This design was run with modified .lib files in place of the original ASAP7 PDK's. Gate delays, capacitances and power were changed (see the excerpt below), so these are not the results of the original ASAP7. The PDK's .lef, .gds and wire RC files are unchanged.

## config.mk

```make
export PLATFORM = asap7
export DESIGN_NAME = matmul_engine
export DESIGN_NICKNAME = d
export VERILOG_FILES = /design/src/rtl/matmul_pkg.sv /design/src/rtl/matmul_pe.sv /design/src/rtl/matmul_engine.sv
export SDC_FILE = /design/constraint.sdc
export NUM_CORES = 2
export LEC_CHECK = 0
export BUFFER_PORTS_ARGS = -buffer_cell BUFx2_ASAP7_75t_R
export CORE_MARGIN = 1.5
export CORE_UTILIZATION = 54
export CORNER = TC
export CTS_BUF_LIST = BUFx8_ASAP7_75t_R
export CTS_CLUSTER_DIAMETER = 8
export DETAILED_ROUTE_END_ITERATION = 7
export PLACE_DENSITY = 0.75
export SETUP_SLACK_MARGIN = 40.0
export SLEW_MARGIN = 20
export SYNTH_ARGS = -nofsm -noshare
export SYNTH_HDL_FRONTEND = slang
export SYNTH_SLANG_ARGS = --single-unit
export TC_NLDM_LIB_FILES = /design/modified/asap7sc7p5t_AO_RVT_TT_nldm_211120.lib /design/modified/asap7sc7p5t_INVBUF_RVT_TT_nldm_220122.lib /design/modified/asap7sc7p5t_OA_RVT_TT_nldm_211120.lib /design/modified/asap7sc7p5t_SIMPLE_RVT_TT_nldm_211120.lib /design/modified/asap7sc7p5t_SEQ_RVT_TT_nldm_220123.lib
```

## constraint.sdc

```tcl
# times in ps, capacitances in fF
create_clock -name clk_i -period 1982 [get_ports clk_i]
set_input_delay 198.2 -clock clk_i [delete_from_list [all_inputs] [get_ports clk_i]]
set_output_delay 198.2 -clock clk_i [all_outputs]
set_load 0.5 [all_outputs]
```

## src/rtl/matmul_pkg.sv

```systemverilog
// Shared types and helpers for the matmul engine: FSM states, control-word
// field positions, dimension clamping and flat-image slice indexing.
package matmul_pkg;

   typedef enum logic [1:0] {
      IDLE = 2'd0,
      MAC  = 2'd1,
      DONE = 2'd2
   } state_t;

   localparam int CTRL_START_BIT = 0;
   localparam int CTRL_N_LSB     = 8;
   localparam int CTRL_N_MSB     = 9;
   localparam int CTRL_K_LSB     = 10;
   localparam int CTRL_K_MSB     = 11;
   localparam int CTRL_M_LSB     = 12;
   localparam int CTRL_M_MSB     = 13;

   // Encoded field is (dim - 1); clamp it to the engine size, return the real dimension.
   function automatic logic [2:0] clamp_dim(input logic [1:0] field, input int max_dim);
      int f;
      f = int'(field);
      if (f > max_dim - 1) f = max_dim - 1;
      return 3'(f + 1);
   endfunction

   function automatic int a_slice(input int i, input int k, input int max_dim);
      return max_dim * i + k;
   endfunction

   // B is stored column-major.
   function automatic int b_slice(input int j, input int k, input int max_dim);
      return max_dim * j + k;
   endfunction

   function automatic int c_slice(input int i, input int j, input int max_dim);
      return max_dim * i + j;
   endfunction

endpackage

```

## src/rtl/matmul_pe.sv

```systemverilog
// One result element: signed multiply-accumulate register with a sticky
// signed-overflow flag, cleared at operation accept.
module matmul_pe
   import matmul_pkg::*;
#(
   parameter int DATA_WIDTH = 8,
   parameter int BUS_WIDTH  = 32
) (
   input  logic                         clk,
   input  logic                         rst_n,
   input  logic                         clear,
   input  logic                         enable,
   input  logic signed [DATA_WIDTH-1:0] a,
   input  logic signed [DATA_WIDTH-1:0] b,
   output logic signed [BUS_WIDTH-1:0]  acc,
   output logic                         flag
);

   logic signed [2*DATA_WIDTH-1:0] prod;
   logic signed [BUS_WIDTH-1:0]    prod_ext;
   logic signed [BUS_WIDTH-1:0]    sum;

   function automatic logic add_ovf(input logic signed [BUS_WIDTH-1:0] x,
                                    input logic signed [BUS_WIDTH-1:0] y,
                                    input logic signed [BUS_WIDTH-1:0] s);
      return (x[BUS_WIDTH-1] == y[BUS_WIDTH-1]) && (s[BUS_WIDTH-1] != x[BUS_WIDTH-1]);
   endfunction

   // Full-width product cannot overflow; only the accumulate can wrap.
   assign prod     = (2*DATA_WIDTH)'(a) * (2*DATA_WIDTH)'(b);
   assign prod_ext = BUS_WIDTH'(prod);
   assign sum      = acc + prod_ext;

   always_ff @(posedge clk or negedge rst_n) begin
      if (!rst_n) begin
         acc  <= '0;
         flag <= 1'b0;
      end else if (clear) begin
         acc  <= '0;
         flag <= 1'b0;
      end else if (enable) begin
         acc  <= sum;
         flag <= flag | add_ovf(acc, prod_ext, sum);
      end
   end

endmodule

```

## src/rtl/matmul_engine.sv

```systemverilog
// Sequential signed matrix multiply: latches A/B and dims on start, adds one
// outer product per cycle into a MAX_DIM x MAX_DIM PE array, pulses done_o.
module matmul_engine
   import matmul_pkg::*;
#(
   parameter  int DATA_WIDTH = 8,
   parameter  int BUS_WIDTH  = 32,
   localparam int MAX_DIM    = BUS_WIDTH / DATA_WIDTH,
   localparam int OPW        = MAX_DIM * MAX_DIM * DATA_WIDTH,
   localparam int RESW       = MAX_DIM * MAX_DIM * BUS_WIDTH
) (
   input  logic                       clk_i,
   input  logic                       rst_ni,
   input  logic                       start_i,
   input  logic [1:0]                 dim_n_i,
   input  logic [1:0]                 dim_k_i,
   input  logic [1:0]                 dim_m_i,
   input  logic [OPW-1:0]             a_row_i,
   input  logic [OPW-1:0]             b_col_i,
   output logic [RESW-1:0]            fin_r_o,
   output logic [MAX_DIM*MAX_DIM-1:0] ouflow_o,
   output logic                       done_o,
   output logic                       busy_o
);

   state_t         state, state_next;
   logic [1:0]     k;
   logic [2:0]     nd, kd, md;
   logic [OPW-1:0] a_lat, b_lat;
   logic           accept;
   logic           last_k;
   logic           mac_en;

   assign accept = (state == IDLE) && start_i;
   assign last_k = ({1'b0, k} == (kd - 3'd1));

   always_ff @(posedge clk_i or negedge rst_ni) begin
      if (!rst_ni) begin
         state <= IDLE;
         k     <= 2'd0;
         nd    <= 3'd1;
         kd    <= 3'd1;
         md    <= 3'd1;
      end else begin
         state <= state_next;
         if (accept) begin
            k  <= 2'd0;
            nd <= clamp_dim(dim_n_i, MAX_DIM);
            kd <= clamp_dim(dim_k_i, MAX_DIM);
            md <= clamp_dim(dim_m_i, MAX_DIM);
         end else if (state == MAC) begin
            k <= k + 2'd1;
         end
      end
   end

   // Operand images are pure data; they only matter once an accept has loaded them.
   always_ff @(posedge clk_i) begin
      if (accept) begin
         a_lat <= a_row_i;
         b_lat <= b_col_i;
      end
   end

   always_comb begin
      state_next = state;
      mac_en     = 1'b0;
      unique case (state)
         IDLE: if (start_i) state_next = MAC;
         MAC: begin
            mac_en = 1'b1;
            if (last_k) state_next = DONE;
         end
         DONE:    state_next = IDLE;
         default: state_next = IDLE;
      endcase
   end

   assign done_o = (state == DONE);
   assign busy_o = (state != IDLE);

   // Column k of A and row k of B feed the array; out-of-range elements stay idle.
   for (genvar i = 0; i < MAX_DIM; i++) begin : g_row
      for (genvar j = 0; j < MAX_DIM; j++) begin : g_col
         logic pe_en;
         assign pe_en = mac_en && (3'(i) < nd) && (3'(j) < md);

         matmul_pe #(
            .DATA_WIDTH (DATA_WIDTH),
            .BUS_WIDTH  (BUS_WIDTH)
         ) u_pe (
            .clk    (clk_i),
            .rst_n  (rst_ni),
            .clear  (accept),
            .enable (pe_en),
            .a      (a_lat[DATA_WIDTH*a_slice(i, int'(k), MAX_DIM) +: DATA_WIDTH]),
            .b      (b_lat[DATA_WIDTH*b_slice(j, int'(k), MAX_DIM) +: DATA_WIDTH]),
            .acc    (fin_r_o[BUS_WIDTH*c_slice(i, j, MAX_DIM) +: BUS_WIDTH]),
            .flag   (ouflow_o[c_slice(i, j, MAX_DIM)])
         );
      end
   end

endmodule

```

## asap7_excerpts/config.mk

```make
# From asap7/config.mk (excerpt)
# A value set with ?= is a default, which the design's own settings replace.
export DONT_USE_CELLS          = *x1p*_ASAP7* *xp*_ASAP7*
export DONT_USE_CELLS          += SDF* ICG*
export PLACE_DENSITY ?= 0.60
export MIN_ROUTING_LAYER       ?= M2
export MIN_CLK_ROUTING_LAYER   ?= M4
export MAX_ROUTING_LAYER       ?= M7
```

## asap7_excerpts/tech.lef

```lef
# From asap7/lef/asap7_tech_1x_201209.lef (excerpt)
LAYER M2
  TYPE ROUTING ;
  DIRECTION HORIZONTAL ;
  WIDTH 0.018 ;
  PITCH 0.045 0.036 ;
END M2
LAYER M3
  TYPE ROUTING ;
  DIRECTION VERTICAL ;
  PITCH 0.036 ;
  WIDTH 0.018 ;
END M3
LAYER M4
  TYPE ROUTING ;
  DIRECTION HORIZONTAL ;
  PITCH 0.048 ;
  WIDTH 0.024 ;
END M4
LAYER M5
  TYPE ROUTING ;
  DIRECTION VERTICAL ;
  PITCH 0.048 ;
  WIDTH 0.024 ;
END M5
LAYER M6
  TYPE ROUTING ;
  DIRECTION HORIZONTAL ;
  PITCH 0.064 ;
  WIDTH 0.032 ;
END M6
LAYER M7
  TYPE ROUTING ;
  DIRECTION VERTICAL ;
  PITCH 0.064 ;
  WIDTH 0.032 ;
  TYPE ROUTING ;
  DIRECTION VERTICAL ;
END M7
# From asap7/lef/asap7sc7p5t_28_R_1x_220121a.lef (excerpt)
SITE asap7sc7p5t
  CLASS CORE ;
  SIZE 0.054 BY 0.270 ;
END asap7sc7p5t
```

## asap7_excerpts/setRC.tcl

```tcl
# From asap7/setRC.tcl (excerpt)
# Resistance in kohm and capacitance in fF, per um of wire. Final timing uses extracted values instead.
set_layer_rc -layer M2 -resistance 4.62311E-02 -capacitance 1.84542E-01
set_layer_rc -layer M3 -resistance 3.63251E-02 -capacitance 1.53955E-01
set_layer_rc -layer M4 -resistance 2.03083E-02 -capacitance 1.89434E-01
set_layer_rc -layer M5 -resistance 1.93005E-02 -capacitance 1.71593E-01
set_layer_rc -layer M6 -resistance 1.18619E-02 -capacitance 1.76146E-01
set_layer_rc -layer M7 -resistance 1.25311E-02 -capacitance 1.47030E-01
set_wire_rc -signal -resistance 3.23151E-02 -capacitance 1.73323E-01
set_wire_rc -clock -resistance 5.13971E-02 -capacitance 1.44549E-01
```

## asap7_excerpts/modified/cells.lib

```liberty
/* modified .lib (not the original values) */
/* Excerpt of the modified library that the flow read. Cells: for some kinds of gate, the type with
   the most instances after synthesis. Some cells of the worst setup path after layout are included.
   Delay tables are given for some arcs of that path, cut to the rows and columns near its slews and
   loads. Of an arc's conditions, only those that set its delay on the path are kept. The other
   tables are samples, cut to their first index points. Units and nominal conditions, the same in
   each file, are given once. Everything else is left out. */
/* /design/modified/asap7sc7p5t_AO_RVT_TT_nldm_211120.lib (modified) */
library (asap7sc7p5t_AO_RVT_TT_nldm_211120) {
  delay_model : table_lookup;
  capacitive_load_unit (1,ff);
  leakage_power_unit : "1pW";
  time_unit : "1ps";
  voltage_unit : "1V";
  nom_voltage : 0.7;
  lu_table_template (delay_template_7x7_x1) {
    variable_1 : input_net_transition;
    variable_2 : total_output_net_capacitance;
  }
  cell (AO21x1_ASAP7_75t_R) {
    area : 0.08748;
    leakage_power () {
      value : 78.8665;
    }
    pin (Y) {
      direction : output;
      function : "(A1 * A2) + (B)";
      max_capacitance : 46.08;
    }
    pin (A1) {
      direction : input;
      capacitance : 0.695031;
      rise_capacitance : 0.695031;
      fall_capacitance : 0.684349;
    }
    pin (A2) {
      direction : input;
      capacitance : 0.712525;
      rise_capacitance : 0.712525;
      fall_capacitance : 0.712012;
    }
    pin (B) {
      direction : input;
      capacitance : 0.713421;
      rise_capacitance : 0.705637;
      fall_capacitance : 0.713421;
    }
  }
  cell (AOI211x1_ASAP7_75t_R) {
    area : 0.17496;
    pin (Y) {
      direction : output;
      function : "(!A1 * !B * !C) + (!A2 * !B * !C)";
      max_capacitance : 46.08;
      timing () {
        related_pin : "A2";
        timing_sense : negative_unate;
        timing_type : combinational;
        cell_fall (delay_template_7x7_x1) {
          index_1 ("20, 40, 80");
          index_2 ("0.72, 1.44");
          values ( \
            "14.2228, 17.3263", \
            "18.3847, 22.1519", \
            "24.4724, 29.2404" \
          );
        }
      }
    }
    pin (A1) {
      direction : input;
      capacitance : 1.02669;
      rise_capacitance : 1.0167;
      fall_capacitance : 1.02669;
    }
    pin (A2) {
      direction : input;
      capacitance : 1.13132;
      rise_capacitance : 1.11159;
      fall_capacitance : 1.13132;
    }
    pin (B) {
      direction : input;
      capacitance : 1.10084;
      rise_capacitance : 1.0837;
      fall_capacitance : 1.10084;
    }
    pin (C) {
      direction : input;
      capacitance : 1.20524;
      rise_capacitance : 1.20524;
      fall_capacitance : 1.20439;
    }
  }
}
/* /design/modified/asap7sc7p5t_INVBUF_RVT_TT_nldm_220122.lib (modified) */
library (asap7sc7p5t_INVBUF_RVT_TT_nldm_211120) {
  lu_table_template (delay_template_7x7_x1) {
    variable_1 : input_net_transition;
    variable_2 : total_output_net_capacitance;
  }
  cell (BUFx2_ASAP7_75t_R) {
    area : 0.0729;
    leakage_power () {
      value : 84.5841;
    }
    pin (Y) {
      direction : output;
      function : "A";
      max_capacitance : 92.16;
    }
    pin (A) {
      direction : input;
      capacitance : 0.571679;
      rise_capacitance : 0.571679;
      fall_capacitance : 0.571626;
    }
  }
  cell (BUFx6f_ASAP7_75t_R) {
    area : 0.1458;
    pin (Y) {
      direction : output;
      function : "A";
      max_capacitance : 184.32;
      timing () {
        related_pin : "A";
        timing_sense : positive_unate;
        timing_type : combinational;
        cell_fall (delay_template_7x7_x1) {
          index_1 ("80, 160");
          index_2 ("46.08, 92.16");
          values ( \
            "68.1823, 96.018", \
            "81.7248, 109.578" \
          );
        }
      }
    }
    pin (A) {
      direction : input;
      capacitance : 1.28707;
      rise_capacitance : 1.28581;
      fall_capacitance : 1.28707;
    }
  }
  cell (INVx1_ASAP7_75t_R) {
    area : 0.04374;
    leakage_power () {
      value : 40.927;
    }
    pin (Y) {
      direction : output;
      function : "!A";
      max_capacitance : 46.08;
    }
    pin (A) {
      direction : input;
      capacitance : 0.570334;
      rise_capacitance : 0.570334;
      fall_capacitance : 0.570075;
    }
  }
  cell (INVx4_ASAP7_75t_R) {
    area : 0.08748;
    pin (Y) {
      direction : output;
      function : "!A";
      max_capacitance : 184.32;
      timing () {
        related_pin : "A";
        timing_sense : negative_unate;
        timing_type : combinational;
        cell_fall (delay_template_7x7_x1) {
          index_1 ("80, 160, 320");
          index_2 ("11.52, 23.04, 46.08");
          values ( \
            "34.0543, 48.7768, 70.816", \
            "45.3506, 65.4327, 95.8053", \
            "60.0357, 88.0364, 129.296" \
          );
        }
      }
    }
    pin (A) {
      direction : input;
      capacitance : 2.14953;
      rise_capacitance : 2.14921;
      fall_capacitance : 2.14953;
    }
  }
}
/* /design/modified/asap7sc7p5t_OA_RVT_TT_nldm_211120.lib (modified) */
library (asap7sc7p5t_OA_RVT_TT_nldm_211120) {
  lu_table_template (delay_template_7x7_x1) {
    variable_1 : input_net_transition;
    variable_2 : total_output_net_capacitance;
  }
  cell (OAI21x1_ASAP7_75t_R) {
    area : 0.11664;
    leakage_power () {
      value : 71.4434;
    }
    pin (Y) {
      direction : output;
      function : "(!A1 * !A2) + (!B)";
      max_capacitance : 46.08;
      timing () {
        related_pin : "B";
        timing_sense : negative_unate;
        timing_type : combinational;
        when : "(!A1 * A2)";
        cell_rise (delay_template_7x7_x1) {
          index_1 ("20, 40, 80");
          index_2 ("0.72, 1.44, 2.88");
          values ( \
            "7.94772, 9.69843, 12.5518", \
            "10.5723, 13.0665, 16.9965", \
            "14.1411, 17.6079, 23.0433" \
          );
        }
      }
    }
    pin (A1) {
      direction : input;
      capacitance : 0.978912;
      rise_capacitance : 0.978912;
      fall_capacitance : 0.965404;
    }
    pin (A2) {
      direction : input;
      capacitance : 0.838197;
      rise_capacitance : 0.838197;
      fall_capacitance : 0.838131;
    }
    pin (B) {
      direction : input;
      capacitance : 1.10061;
      rise_capacitance : 1.09872;
      fall_capacitance : 1.10061;
    }
  }
}
/* /design/modified/asap7sc7p5t_SIMPLE_RVT_TT_nldm_211120.lib (modified) */
library (asap7sc7p5t_SIMPLE_RVT_TT_nldm_211120) {
  lu_table_template (delay_template_7x7_x1) {
    variable_1 : input_net_transition;
    variable_2 : total_output_net_capacitance;
  }
  power_lut_template (power_template_7x7_x1) {
    variable_1 : input_transition_time;
    variable_2 : total_output_net_capacitance;
  }
  cell (AND2x2_ASAP7_75t_R) {
    area : 0.08748;
    leakage_power () {
      value : 124.322;
    }
    pin (Y) {
      direction : output;
      function : "(A * B)";
      max_capacitance : 92.16;
      timing () {
        related_pin : "A";
        timing_sense : positive_unate;
        timing_type : combinational;
        cell_rise (delay_template_7x7_x1) {
          index_1 ("5, 10, 20");
          index_2 ("1.44, 2.88");
          values ( \
            "19.2292, 22.775", \
            "20.4278, 23.963", \
            "22.7123, 26.2414" \
          );
        }
      }
    }
    pin (A) {
      direction : input;
      capacitance : 0.449493;
      rise_capacitance : 0.449493;
      fall_capacitance : 0.437196;
    }
    pin (B) {
      direction : input;
      capacitance : 0.489479;
      rise_capacitance : 0.489203;
      fall_capacitance : 0.489479;
    }
  }
  cell (FAx1_ASAP7_75t_R) {
    area : 0.20412;
    leakage_power () {
      value : 110.338;
    }
    pin (CON) {
      direction : output;
      function : "(!A * !B) + (!A * !CI) + (!B * !CI)";
      max_capacitance : 46.08;
      internal_power () {
        related_pin : "CI";
        when : "(!A * B)";
        rise_power (power_template_7x7_x1) {
          index_1 ("5, 10");
          index_2 ("0.72, 1.44");
          values ( \
            "0.229618, 0.23051", \
            "0.227994, 0.228779" \
          );
        }
      }
    }
    pin (SN) {
      direction : output;
      function : "(A * B * !CI) + (A * !B * CI) + (!A * B * CI) + (!A * !B * !CI)";
      max_capacitance : 46.08;
      timing () {
        related_pin : "CI";
        timing_sense : non_unate;
        timing_type : combinational;
        cell_fall (delay_template_7x7_x1) {
          index_1 ("40, 80");
          index_2 ("0.72, 1.44, 2.88, 5.76");
          values ( \
            "49.6701, 64.0035, 92.8954, 149.186", \
            "60.0343, 76.1586, 106.273, 162.476" \
          );
        }
      }
    }
    pin (A) {
      direction : input;
      capacitance : 2.26543;
      rise_capacitance : 2.26088;
      fall_capacitance : 2.26543;
    }
    pin (B) {
      direction : input;
      capacitance : 2.47592;
      rise_capacitance : 2.47487;
      fall_capacitance : 2.47592;
    }
    pin (CI) {
      direction : input;
      capacitance : 1.85313;
      rise_capacitance : 1.85045;
      fall_capacitance : 1.85313;
    }
  }
  cell (NAND2x1_ASAP7_75t_R) {
    area : 0.08748;
    leakage_power () {
      value : 82.112;
    }
    pin (Y) {
      direction : output;
      function : "(!A) + (!B)";
      max_capacitance : 46.08;
      timing () {
        related_pin : "B";
        timing_sense : negative_unate;
        timing_type : combinational;
        cell_rise (delay_template_7x7_x1) {
          index_1 ("40, 80");
          index_2 ("1.44, 2.88, 5.76");
          values ( \
            "31.2921, 41.5418, 58.1245", \
            "42.6681, 56.5535, 77.6767" \
          );
        }
      }
    }
    pin (A) {
      direction : input;
      capacitance : 1.26743;
      rise_capacitance : 1.26743;
      fall_capacitance : 1.22108;
    }
    pin (B) {
      direction : input;
      capacitance : 1.26762;
      rise_capacitance : 1.26572;
      fall_capacitance : 1.26762;
    }
  }
  cell (NOR2x1_ASAP7_75t_R) {
    area : 0.08748;
    leakage_power () {
      value : 38.5695;
    }
    pin (Y) {
      direction : output;
      function : "(!A * !B)";
      max_capacitance : 46.08;
      timing () {
        related_pin : "A";
        timing_sense : negative_unate;
        timing_type : combinational;
        cell_rise (delay_template_7x7_x1) {
          index_1 ("5, 10, 20");
          index_2 ("0.72, 1.44");
          values ( \
            "7.40693, 9.64603", \
            "8.60691, 10.8637", \
            "10.5121, 13.0233" \
          );
        }
      }
    }
    pin (A) {
      direction : input;
      capacitance : 0.89121;
      rise_capacitance : 0.857731;
      fall_capacitance : 0.89121;
    }
    pin (B) {
      direction : input;
      capacitance : 0.90529;
      rise_capacitance : 0.90529;
      fall_capacitance : 0.903092;
    }
  }
  cell (OR3x1_ASAP7_75t_R) {
    area : 0.08748;
    leakage_power () {
      value : 57.2962;
    }
    pin (Y) {
      direction : output;
      function : "(A) + (B) + (C)";
      max_capacitance : 46.08;
    }
    pin (A) {
      direction : input;
      capacitance : 0.561934;
      rise_capacitance : 0.561934;
      fall_capacitance : 0.559941;
    }
    pin (B) {
      direction : input;
      capacitance : 0.525409;
      rise_capacitance : 0.514656;
      fall_capacitance : 0.525409;
    }
    pin (C) {
      direction : input;
      capacitance : 0.525681;
      rise_capacitance : 0.513924;
      fall_capacitance : 0.525681;
    }
  }
  cell (OR5x1_ASAP7_75t_R) {
    area : 0.11664;
    pin (Y) {
      direction : output;
      function : "(A) + (B) + (C) + (D) + (E)";
      max_capacitance : 46.08;
      timing () {
        related_pin : "D";
        timing_sense : positive_unate;
        timing_type : combinational;
        cell_fall (delay_template_7x7_x1) {
          index_1 ("10, 20, 40");
          index_2 ("0.72, 1.44, 2.88, 5.76");
          values ( \
            "58.1989, 63.9694, 73.1818, 88.2642", \
            "60.7654, 66.5132, 75.7574, 90.8171", \
            "65.273, 71.0376, 80.2546, 95.3162" \
          );
        }
      }
    }
    pin (A) {
      direction : input;
      capacitance : 0.490828;
      rise_capacitance : 0.490828;
      fall_capacitance : 0.489532;
    }
    pin (B) {
      direction : input;
      capacitance : 0.446184;
      rise_capacitance : 0.435248;
      fall_capacitance : 0.446184;
    }
    pin (C) {
      direction : input;
      capacitance : 0.444606;
      rise_capacitance : 0.433357;
      fall_capacitance : 0.444606;
    }
    pin (D) {
      direction : input;
      capacitance : 0.445204;
      rise_capacitance : 0.434189;
      fall_capacitance : 0.445204;
    }
    pin (E) {
      direction : input;
      capacitance : 0.480647;
      rise_capacitance : 0.468834;
      fall_capacitance : 0.480647;
    }
  }
  cell (TIEHIx1_ASAP7_75t_R) {
    area : 0.04374;
    leakage_power () {
      value : 0.613783;
    }
    pin (H) {
      direction : output;
      function : "1";
    }
  }
  cell (XNOR2x2_ASAP7_75t_R) {
    area : 0.16038;
    leakage_power () {
      value : 189.23;
    }
    pin (Y) {
      direction : output;
      function : "(A * B) + (!A * !B)";
      max_capacitance : 92.16;
      internal_power () {
        related_pin : "B";
        when : "!A";
        rise_power (power_template_7x7_x1) {
          index_1 ("5, 10");
          index_2 ("1.44, 2.88");
          values ( \
            "0.582732, 0.59206", \
            "0.578021, 0.586962" \
          );
        }
      }
    }
    pin (A) {
      direction : input;
      capacitance : 1.13801;
      rise_capacitance : 1.13302;
      fall_capacitance : 1.13801;
    }
    pin (B) {
      direction : input;
      capacitance : 1.10021;
      rise_capacitance : 1.10021;
      fall_capacitance : 0.977851;
    }
  }
  cell (XOR2x2_ASAP7_75t_R) {
    area : 0.16038;
    pin (Y) {
      direction : output;
      function : "(A * !B) + (!A * B)";
      max_capacitance : 92.16;
      timing () {
        related_pin : "A";
        timing_sense : negative_unate;
        timing_type : combinational;
        when : "B";
        cell_rise (delay_template_7x7_x1) {
          index_1 ("20, 40, 80, 160");
          index_2 ("1.44, 2.88");
          values ( \
            "41.1301, 45.3084", \
            "46.8814, 51.1015", \
            "55.1856, 59.3837", \
            "67.1348, 71.3499" \
          );
        }
      }
    }
    pin (A) {
      direction : input;
      capacitance : 1.07738;
      rise_capacitance : 0.981802;
      fall_capacitance : 1.07738;
    }
    pin (B) {
      direction : input;
      capacitance : 1.13728;
      rise_capacitance : 1.13728;
      fall_capacitance : 1.12827;
    }
  }
}
/* /design/modified/asap7sc7p5t_SEQ_RVT_TT_nldm_220123.lib (modified) */
library (asap7sc7p5t_SEQ_RVT_TT_nldm_220123) {
  lu_table_template (delay_template_7x7) {
    variable_1 : input_net_transition;
    variable_2 : total_output_net_capacitance;
  }
  power_lut_template (passive_power_template_7x1) {
    variable_1 : input_transition_time;
  }
  cell (DFFASRHQNx1_ASAP7_75t_R) {
    area : 0.37908;
    leakage_power () {
      value : 150.049;
    }
    pin (QN) {
      direction : output;
      function : "IQN";
      max_capacitance : 46.08;
      timing () {
        related_pin : "CLK";
        timing_sense : non_unate;
        timing_type : rising_edge;
        cell_rise (delay_template_7x7) {
          index_1 ("10, 20");
          index_2 ("11.52, 23.04");
          values ( \
            "114.578, 164.721", \
            "118.261, 168.234" \
          );
        }
      }
    }
    pin (CLK) {
      direction : input;
      capacitance : 0.481415;
      rise_capacitance : 0.481415;
      fall_capacitance : 0.47954;
      internal_power () {
        when : "(!D * !RESETN * !SETN * !QN)";
        rise_power (passive_power_template_7x1) {
          index_1 ("5, 10, 20");
          values ( \
            "0.248323, 0.24562, 0.241082" \
          );
        }
      }
    }
    pin (D) {
      direction : input;
      capacitance : 0.584146;
      rise_capacitance : 0.584146;
      fall_capacitance : 0.581105;
    }
    pin (RESETN) {
      direction : input;
      capacitance : 0.769382;
      rise_capacitance : 0.769382;
      fall_capacitance : 0.766817;
    }
    pin (SETN) {
      direction : input;
      capacitance : 1.12263;
      rise_capacitance : 1.12033;
      fall_capacitance : 1.12263;
    }
    ff (IQN,IQNN) {
      clear : "!SETN";
      clocked_on : "CLK";
      next_state : "!D";
      preset : "!RESETN";
    }
  }
}
```

Results with the modified .lib:
# ---- Cells and area after synthesis, for the excerpt's cell types
# lib_cell count area_um2
set synth_cell_usage {}
lappend synth_cell_usage {INVx1 1642 71.821}
lappend synth_cell_usage {AND2x2 970 84.856}
lappend synth_cell_usage {AO21x1 902 78.907}
lappend synth_cell_usage {FAx1 791 161.459}
lappend synth_cell_usage {XNOR2x2 706 113.228}
lappend synth_cell_usage {NAND2x1 666 58.262}
lappend synth_cell_usage {BUFx2 654 47.677}
lappend synth_cell_usage {DFFASRHQNx1 541 205.082}
lappend synth_cell_usage {NOR2x1 474 41.466}
lappend synth_cell_usage {OAI21x1 424 49.455}
lappend synth_cell_usage {OR3x1 280 24.494}
lappend synth_cell_usage {XOR2x2 224 35.925}
lappend synth_cell_usage {AOI211x1 70 12.247}
lappend synth_cell_usage {OR5x1 60 6.998}
lappend synth_cell_usage {BUFx6f 15 2.187}
lappend synth_cell_usage {INVx4 3 0.262}
lappend synth_cell_usage {TIEHIx1 1 0.044}
lappend synth_cell_usage {{other types (39)} 3162 410.937}
lappend synth_cell_usage {total 11585 1405.308}

# ---- Slew, load and delay along the final worst setup path
# Extracted parasitics: loads include the wires, and delays are computed at the effective capacitance, not at the whole load.
dict set report layout_path_start {
  path_type {register -> register}
  launch_clk_at_ps 127.7
}
# lib_cell pins edge_in_out wire_delay_in_ps input_slew_ps fanout load_fF cell_delay_ps out_arrival_ps
set layout_arcs {}
lappend layout_arcs {DFFASRHQNx1 {CLK to QN} {rise to rise} 0.0 18.2 20 18.92 147.1 274.8}
lappend layout_arcs {INVx4 {A to Y} {rise to fall} 6.1 201.6 36 28.22 71.8 352.8}
lappend layout_arcs {BUFx6f {A to Y} {fall to fall} 14.8 117.4 55 62.55 70.8 438.4}
lappend layout_arcs {OA211x2 {C to Y} {fall to fall} 18.0 112.5 1 0.88 56.5 512.9}
lappend layout_arcs {AO21x1 {B to Y} {fall to fall} 0.1 12.8 21 25.06 59.9 572.8}
lappend layout_arcs {BUFx3 {A to Y} {fall to fall} 24.3 160.5 20 19.09 76.4 673.5}
lappend layout_arcs {NAND2x1 {B to Y} {fall to rise} 3.2 60.8 1 1.92 41.2 717.9}
lappend layout_arcs {FAx1 {CI to SN} {rise to fall} 0.1 57.3 2 1.69 74.1 792.2}
lappend layout_arcs {XOR2x2 {A to Y} {fall to rise} 0.1 58.1 1 2.73 54.3 846.6}
lappend layout_arcs {FAx1 {B to CON} {rise to fall} 0.3 21.2 1 0.64 21.4 868.2}
lappend layout_arcs {FAx1 {CON to SN} {fall to rise} 0.0 25.8 1 0.68 18.6 886.8}
lappend layout_arcs {INVx1 {A to Y} {rise to fall} 0.0 37.5 1 2.71 23.8 910.7}
lappend layout_arcs {{[... 9 more ...]} -- -- -- -- -- -- -- --}
lappend layout_arcs {MAJx2 {B to Y} {rise to rise} 0.1 28.3 1 1.38 32.8 1362.3}
lappend layout_arcs {MAJx2 {C to Y} {rise to rise} 0.1 14.0 2 2.72 30.0 1392.5}
lappend layout_arcs {MAJx2 {B to Y} {rise to rise} 0.2 21.0 1 1.39 30.5 1423.3}
lappend layout_arcs {MAJx2 {C to Y} {rise to rise} 0.1 14.0 2 2.51 29.4 1452.8}
lappend layout_arcs {MAJx2 {C to Y} {rise to rise} 0.3 19.1 3 3.51 33.2 1486.3}
lappend layout_arcs {AOI211x1 {A2 to Y} {rise to fall} 0.5 23.8 1 1.16 16.9 1503.7}
lappend layout_arcs {AO211x2 {B to Y} {fall to fall} 0.1 20.3 6 4.54 24.7 1528.5}
lappend layout_arcs {OR5x1 {D to Y} {fall to fall} 0.7 17.3 3 2.42 72.1 1601.2}
lappend layout_arcs {OR5x1 {D to Y} {fall to fall} 0.2 37.0 2 1.70 71.9 1673.4}
lappend layout_arcs {OA21x2 {B to Y} {fall to fall} 0.2 32.4 2 1.87 21.3 1694.8}
lappend layout_arcs {OR3x1 {C to Y} {fall to fall} 0.1 10.4 1 1.19 40.0 1734.9}
lappend layout_arcs {OAI21x1 {B to Y} {fall to rise} 0.1 22.6 1 0.67 8.2 1743.1}
dict set report layout_path_end {
  arrival_time_ps 1743.2
  required_ps 2080.5
  path_slack_ps 337.3
}

Results with the modified .lib:
==> flow_summary_export.csv <==
group,metric,value,unit
sta,clock_skew,16.7,ps
route,routedWlPerCell,2.89,um
global_routing,grt_pass1_vias,98800,
sta,post-route-period-util,83.0,%
clock_network,numCtsBuffers,109,
clock_network,cts_resized,0,
setup_path,crit_fanout,55,
placement,numPortBuffers,794,
sta,fmax,608,MHz
route,drc_errors,0,
route,wl_m4,6460,um
placement,placedInstanceArea,1460,um2
power,irDropWorstVdd,0.744,mV
die,initial_utilization,54.3,%
route,first_iter_violations,2788,
die,io_pins,795,
finish,fill_cells,13500,
sta,rsz0062_at_grt,"false",
die,rows,188,
clock_network,cts_num_sinks,797,
placement,place.gp.congestion,0.645,
finish,final_nets,13500,
clock_network,clk_pin_slew,19,ps
placement,dp_hpwl,29300,um
sta,tightest_slew,259,ps
logic_synthesis,synth_warnings,1,
setup_path,cp.required,2080,ps
logic_synthesis,synthArstFlopShare,67.9,%
finish,drive_gt1_share,34.9,%
clock_network,cts_root_buf,"BUFx8",
logic_synthesis,synth.distinct_cells,56,
clock_network,clk_latency,131,ps
power,power_density,1100,nW/um2
sta,finalMaxSlewViolations,0,
route,vias_per_cell,8.36,
die,core_area,2590,um2
global_routing,overflow,0,
min_path,hold_depth,1,
setup_path,r2r_setup_slack,337,ps
route,highest_layer,"M7",
finish,final_cell_mix,"1663 x INVx1, 970 x AND2x2, 900 x AO21x1, 795 x BUFx2, 791 x FAx1",
die,die_h,54.0,um
global_routing,grt_usage,15.1,%
min_path,whs_endpoint,"g_row[2].g_col[0].u_pe.acc[1]",
placement,dp.cells,12900,
finish,seq_area,280,um2
route,drtPass1Iterations,5,
route,num_vias,110000,
finish,multi_input_area,997,um2
setup_path,crit_slowest_cell,"DFFASRHQNx1",
flow_run,max_cap_violations,0,
route,m3_length,18500,um
finish,finalInstanceArea,1490,um2
clock_network,cts_buffer_depth,3,
finish,syn_to_final_growth,6.30,%
setup_path,max_stage_delay,147,ps
sta,min_period,1645,ps
die,design.die.area,2920,um2
sta,slew_headroom,18.9,%
power,leakagePower,1070,nW
finish,layout_commonest_cell,"INVx1",
clock_network,postCtsHoldBufs,0,
finish,fin_cells,13100,
sta,hold_violations,0,
clock_network,cts_tree,"built",
logic_synthesis,synth_area_leaders,"DFFASRHQNx1 15%, FAx1 11%, XNOR2x2 8.1%",
logic_synthesis,ys.flop_type,"DFFASRHQNx1",
global_routing,grt_pass1_wl,56200,um
setup_path,cp.arrival,1743,ps
min_path,hold_class,"flop to flop",
clock_network,ctsHtreeMaxLevel,3,
finish,antenna_cells,0,
logic_synthesis,yosysSeqAreaShare,19.9,%
route,m2Wirelength,11600,um
logic_synthesis,synth_area_leader_cell,"DFFASRHQNx1",
route,routed_wirelength,37900,um
setup_path,reg2regPathDepth,30,
min_path,min_from,"g_row[2].g_col[0].u_pe.acc[1]",
setup_path,reg2reg_to,"g_row[0].g_col[3].u_pe.acc[31]",
logic_synthesis,syn_avg_cell_area,0.121,um2
logic_synthesis,synth_top_area_share,14.6,%
setup_path,r2r_start,"k[0]",
route,drt.antenna.violating_nets,0,
clock_network,cts_setup_buffers,0,
logic_synthesis,yosys_register_bits,797,
die,fp.dieW,54.0,um
setup_path,end_kind,"flop",
setup_path,start_kind,"flop",
sta,setup_violations,0,
global_routing,grt_max_degree,117,
outcome,status,"complete, no violations",
sta,fin_tns_setup,0,ps
setup_path,worstSetupPathType,"flop to flop",
logic_synthesis,synthCells,11600,
logic_synthesis,netlist_area,1410,um2
## synth_stat cells, types with 53 or more instances
cell	instances
OA21x2	343
AO221x1	53
XOR2x2	224
MAJx2	446
DFFASRHQNx1	541
AO21x1	902
INVx1	1642
OAI21x1	424
AND4x1	164
OR5x1	60
OA211x2	158
AND2x2	970
AO211x2	105
NOR2x1	474
AOI211x1	70
AO32x1	68
XNOR2x2	706
AND5x1	69
FAx1	791
OR4x1	161
BUFx2	654
OR3x1	280
NAND2x1	666
OR2x2	173
DFFHQNx1	256
AOI21x1	99
AO22x1	66
AND3x1	678
## stage by stage
stage / util (%) / worst slack [ps] / hold slack (ps) / total power (W)
2_1_floorplan: - / 370 / 55.5 / 0.000925
3_3_place_gp: 56.5 / 385 / 57.3 / 0.00110
3_5_place_dp: 56.5 / 379 / 57.9 / 0.00111
4_1_cts: 57.6 / 369 / 57.3 / 0.00165
5_1_grt: 57.7 / 305 / 58.6 / 0.00170
6_report: 57.7 / 337 / 57.5 / 0.00165
## power by group
group          switching [W]  internal (W)  leakage [nW]
logic               0.000223      0.000285           969
clock network       0.000211      0.000335          23.7
registers           0.000121      0.000468          73.6
## how the worst max path moves through the flow
| stage | startpoint | endpoint | depth (start not counted) |
|---|---|---|---|
| 2_1_floorplan | k[1] | g_row[0].g_col[3].u_pe.acc[31] | 40 |
| 3_3_place_gp | k[0] | g_row[0].g_col[3].u_pe.acc[31] | 30 |
| 3_5_place_dp | k[0] | g_row[0].g_col[3].u_pe.acc[31] | 30 |
| 4_1_cts | k[0] | g_row[0].g_col[3].u_pe.acc[31] | 30 |
| 5_1_grt | k[0] | g_row[0].g_col[3].u_pe.acc[31] | 30 |
| 6_report | k[0] | g_row[0].g_col[3].u_pe.acc[31] | 30 |
## routing by layer
metal / vias to the layer above / global-route usage (%)
M7: - / 0.0813
M6: 10 / 0.00423
M5: 28 / 3.13
M4: 997 / 6.37
M3: 9044 / 30.9
M2: 61600 / 33.5
M1: 37900 / -
## kinds of logic after synthesis
group | count (synthesis) | synth area share [%]
AO/OA/AOI/OAI | 2458 | 20.2
other | 1 | 0.00311
buffers and inverters | 2386 | 9.14
XOR/XNOR | 941 | 10.8
AND/OR/NAND/NOR | 3765 | 24.4
flip-flops | 797 | 19.9
adder cells (fa/ha/maj) | 1237 | 15.7
## cell type report
type | count | area share, %
clock inverter | 74 | 0.502
multi-input combinational | 8401 | 66.7
sequential | 797 | 18.7
timing repair buffer | 934 | 4.93
inverter | 1666 | 4.92
tap | 566 | 1.10
clock buffer | 127 | 1.49
tie | 541 | 1.58
## state kept, by name (all words and copies together) (netlist names)
signal                 flops
g_row.g_col.u_pe.acc     512
a_lat                    128
b_lat                    128
g_row.g_col.u_pe.flag     16
kd                         3
md                         3
nd                         3
k                          2
state                      2
## critical path: cells and delay by family (launching register included)
family | cells | cell delay [ps]
flip-flops | 1 | 147
AND/OR/NAND/NOR | 4 | 225
XOR/XNOR | 1 | 54
adder cells (fa/ha/maj) | 12 | 613
buffers and inverters | 7 | 317
AO/OA/AOI/OAI | 6 | 187
Power figures use the tool's default switching activity.
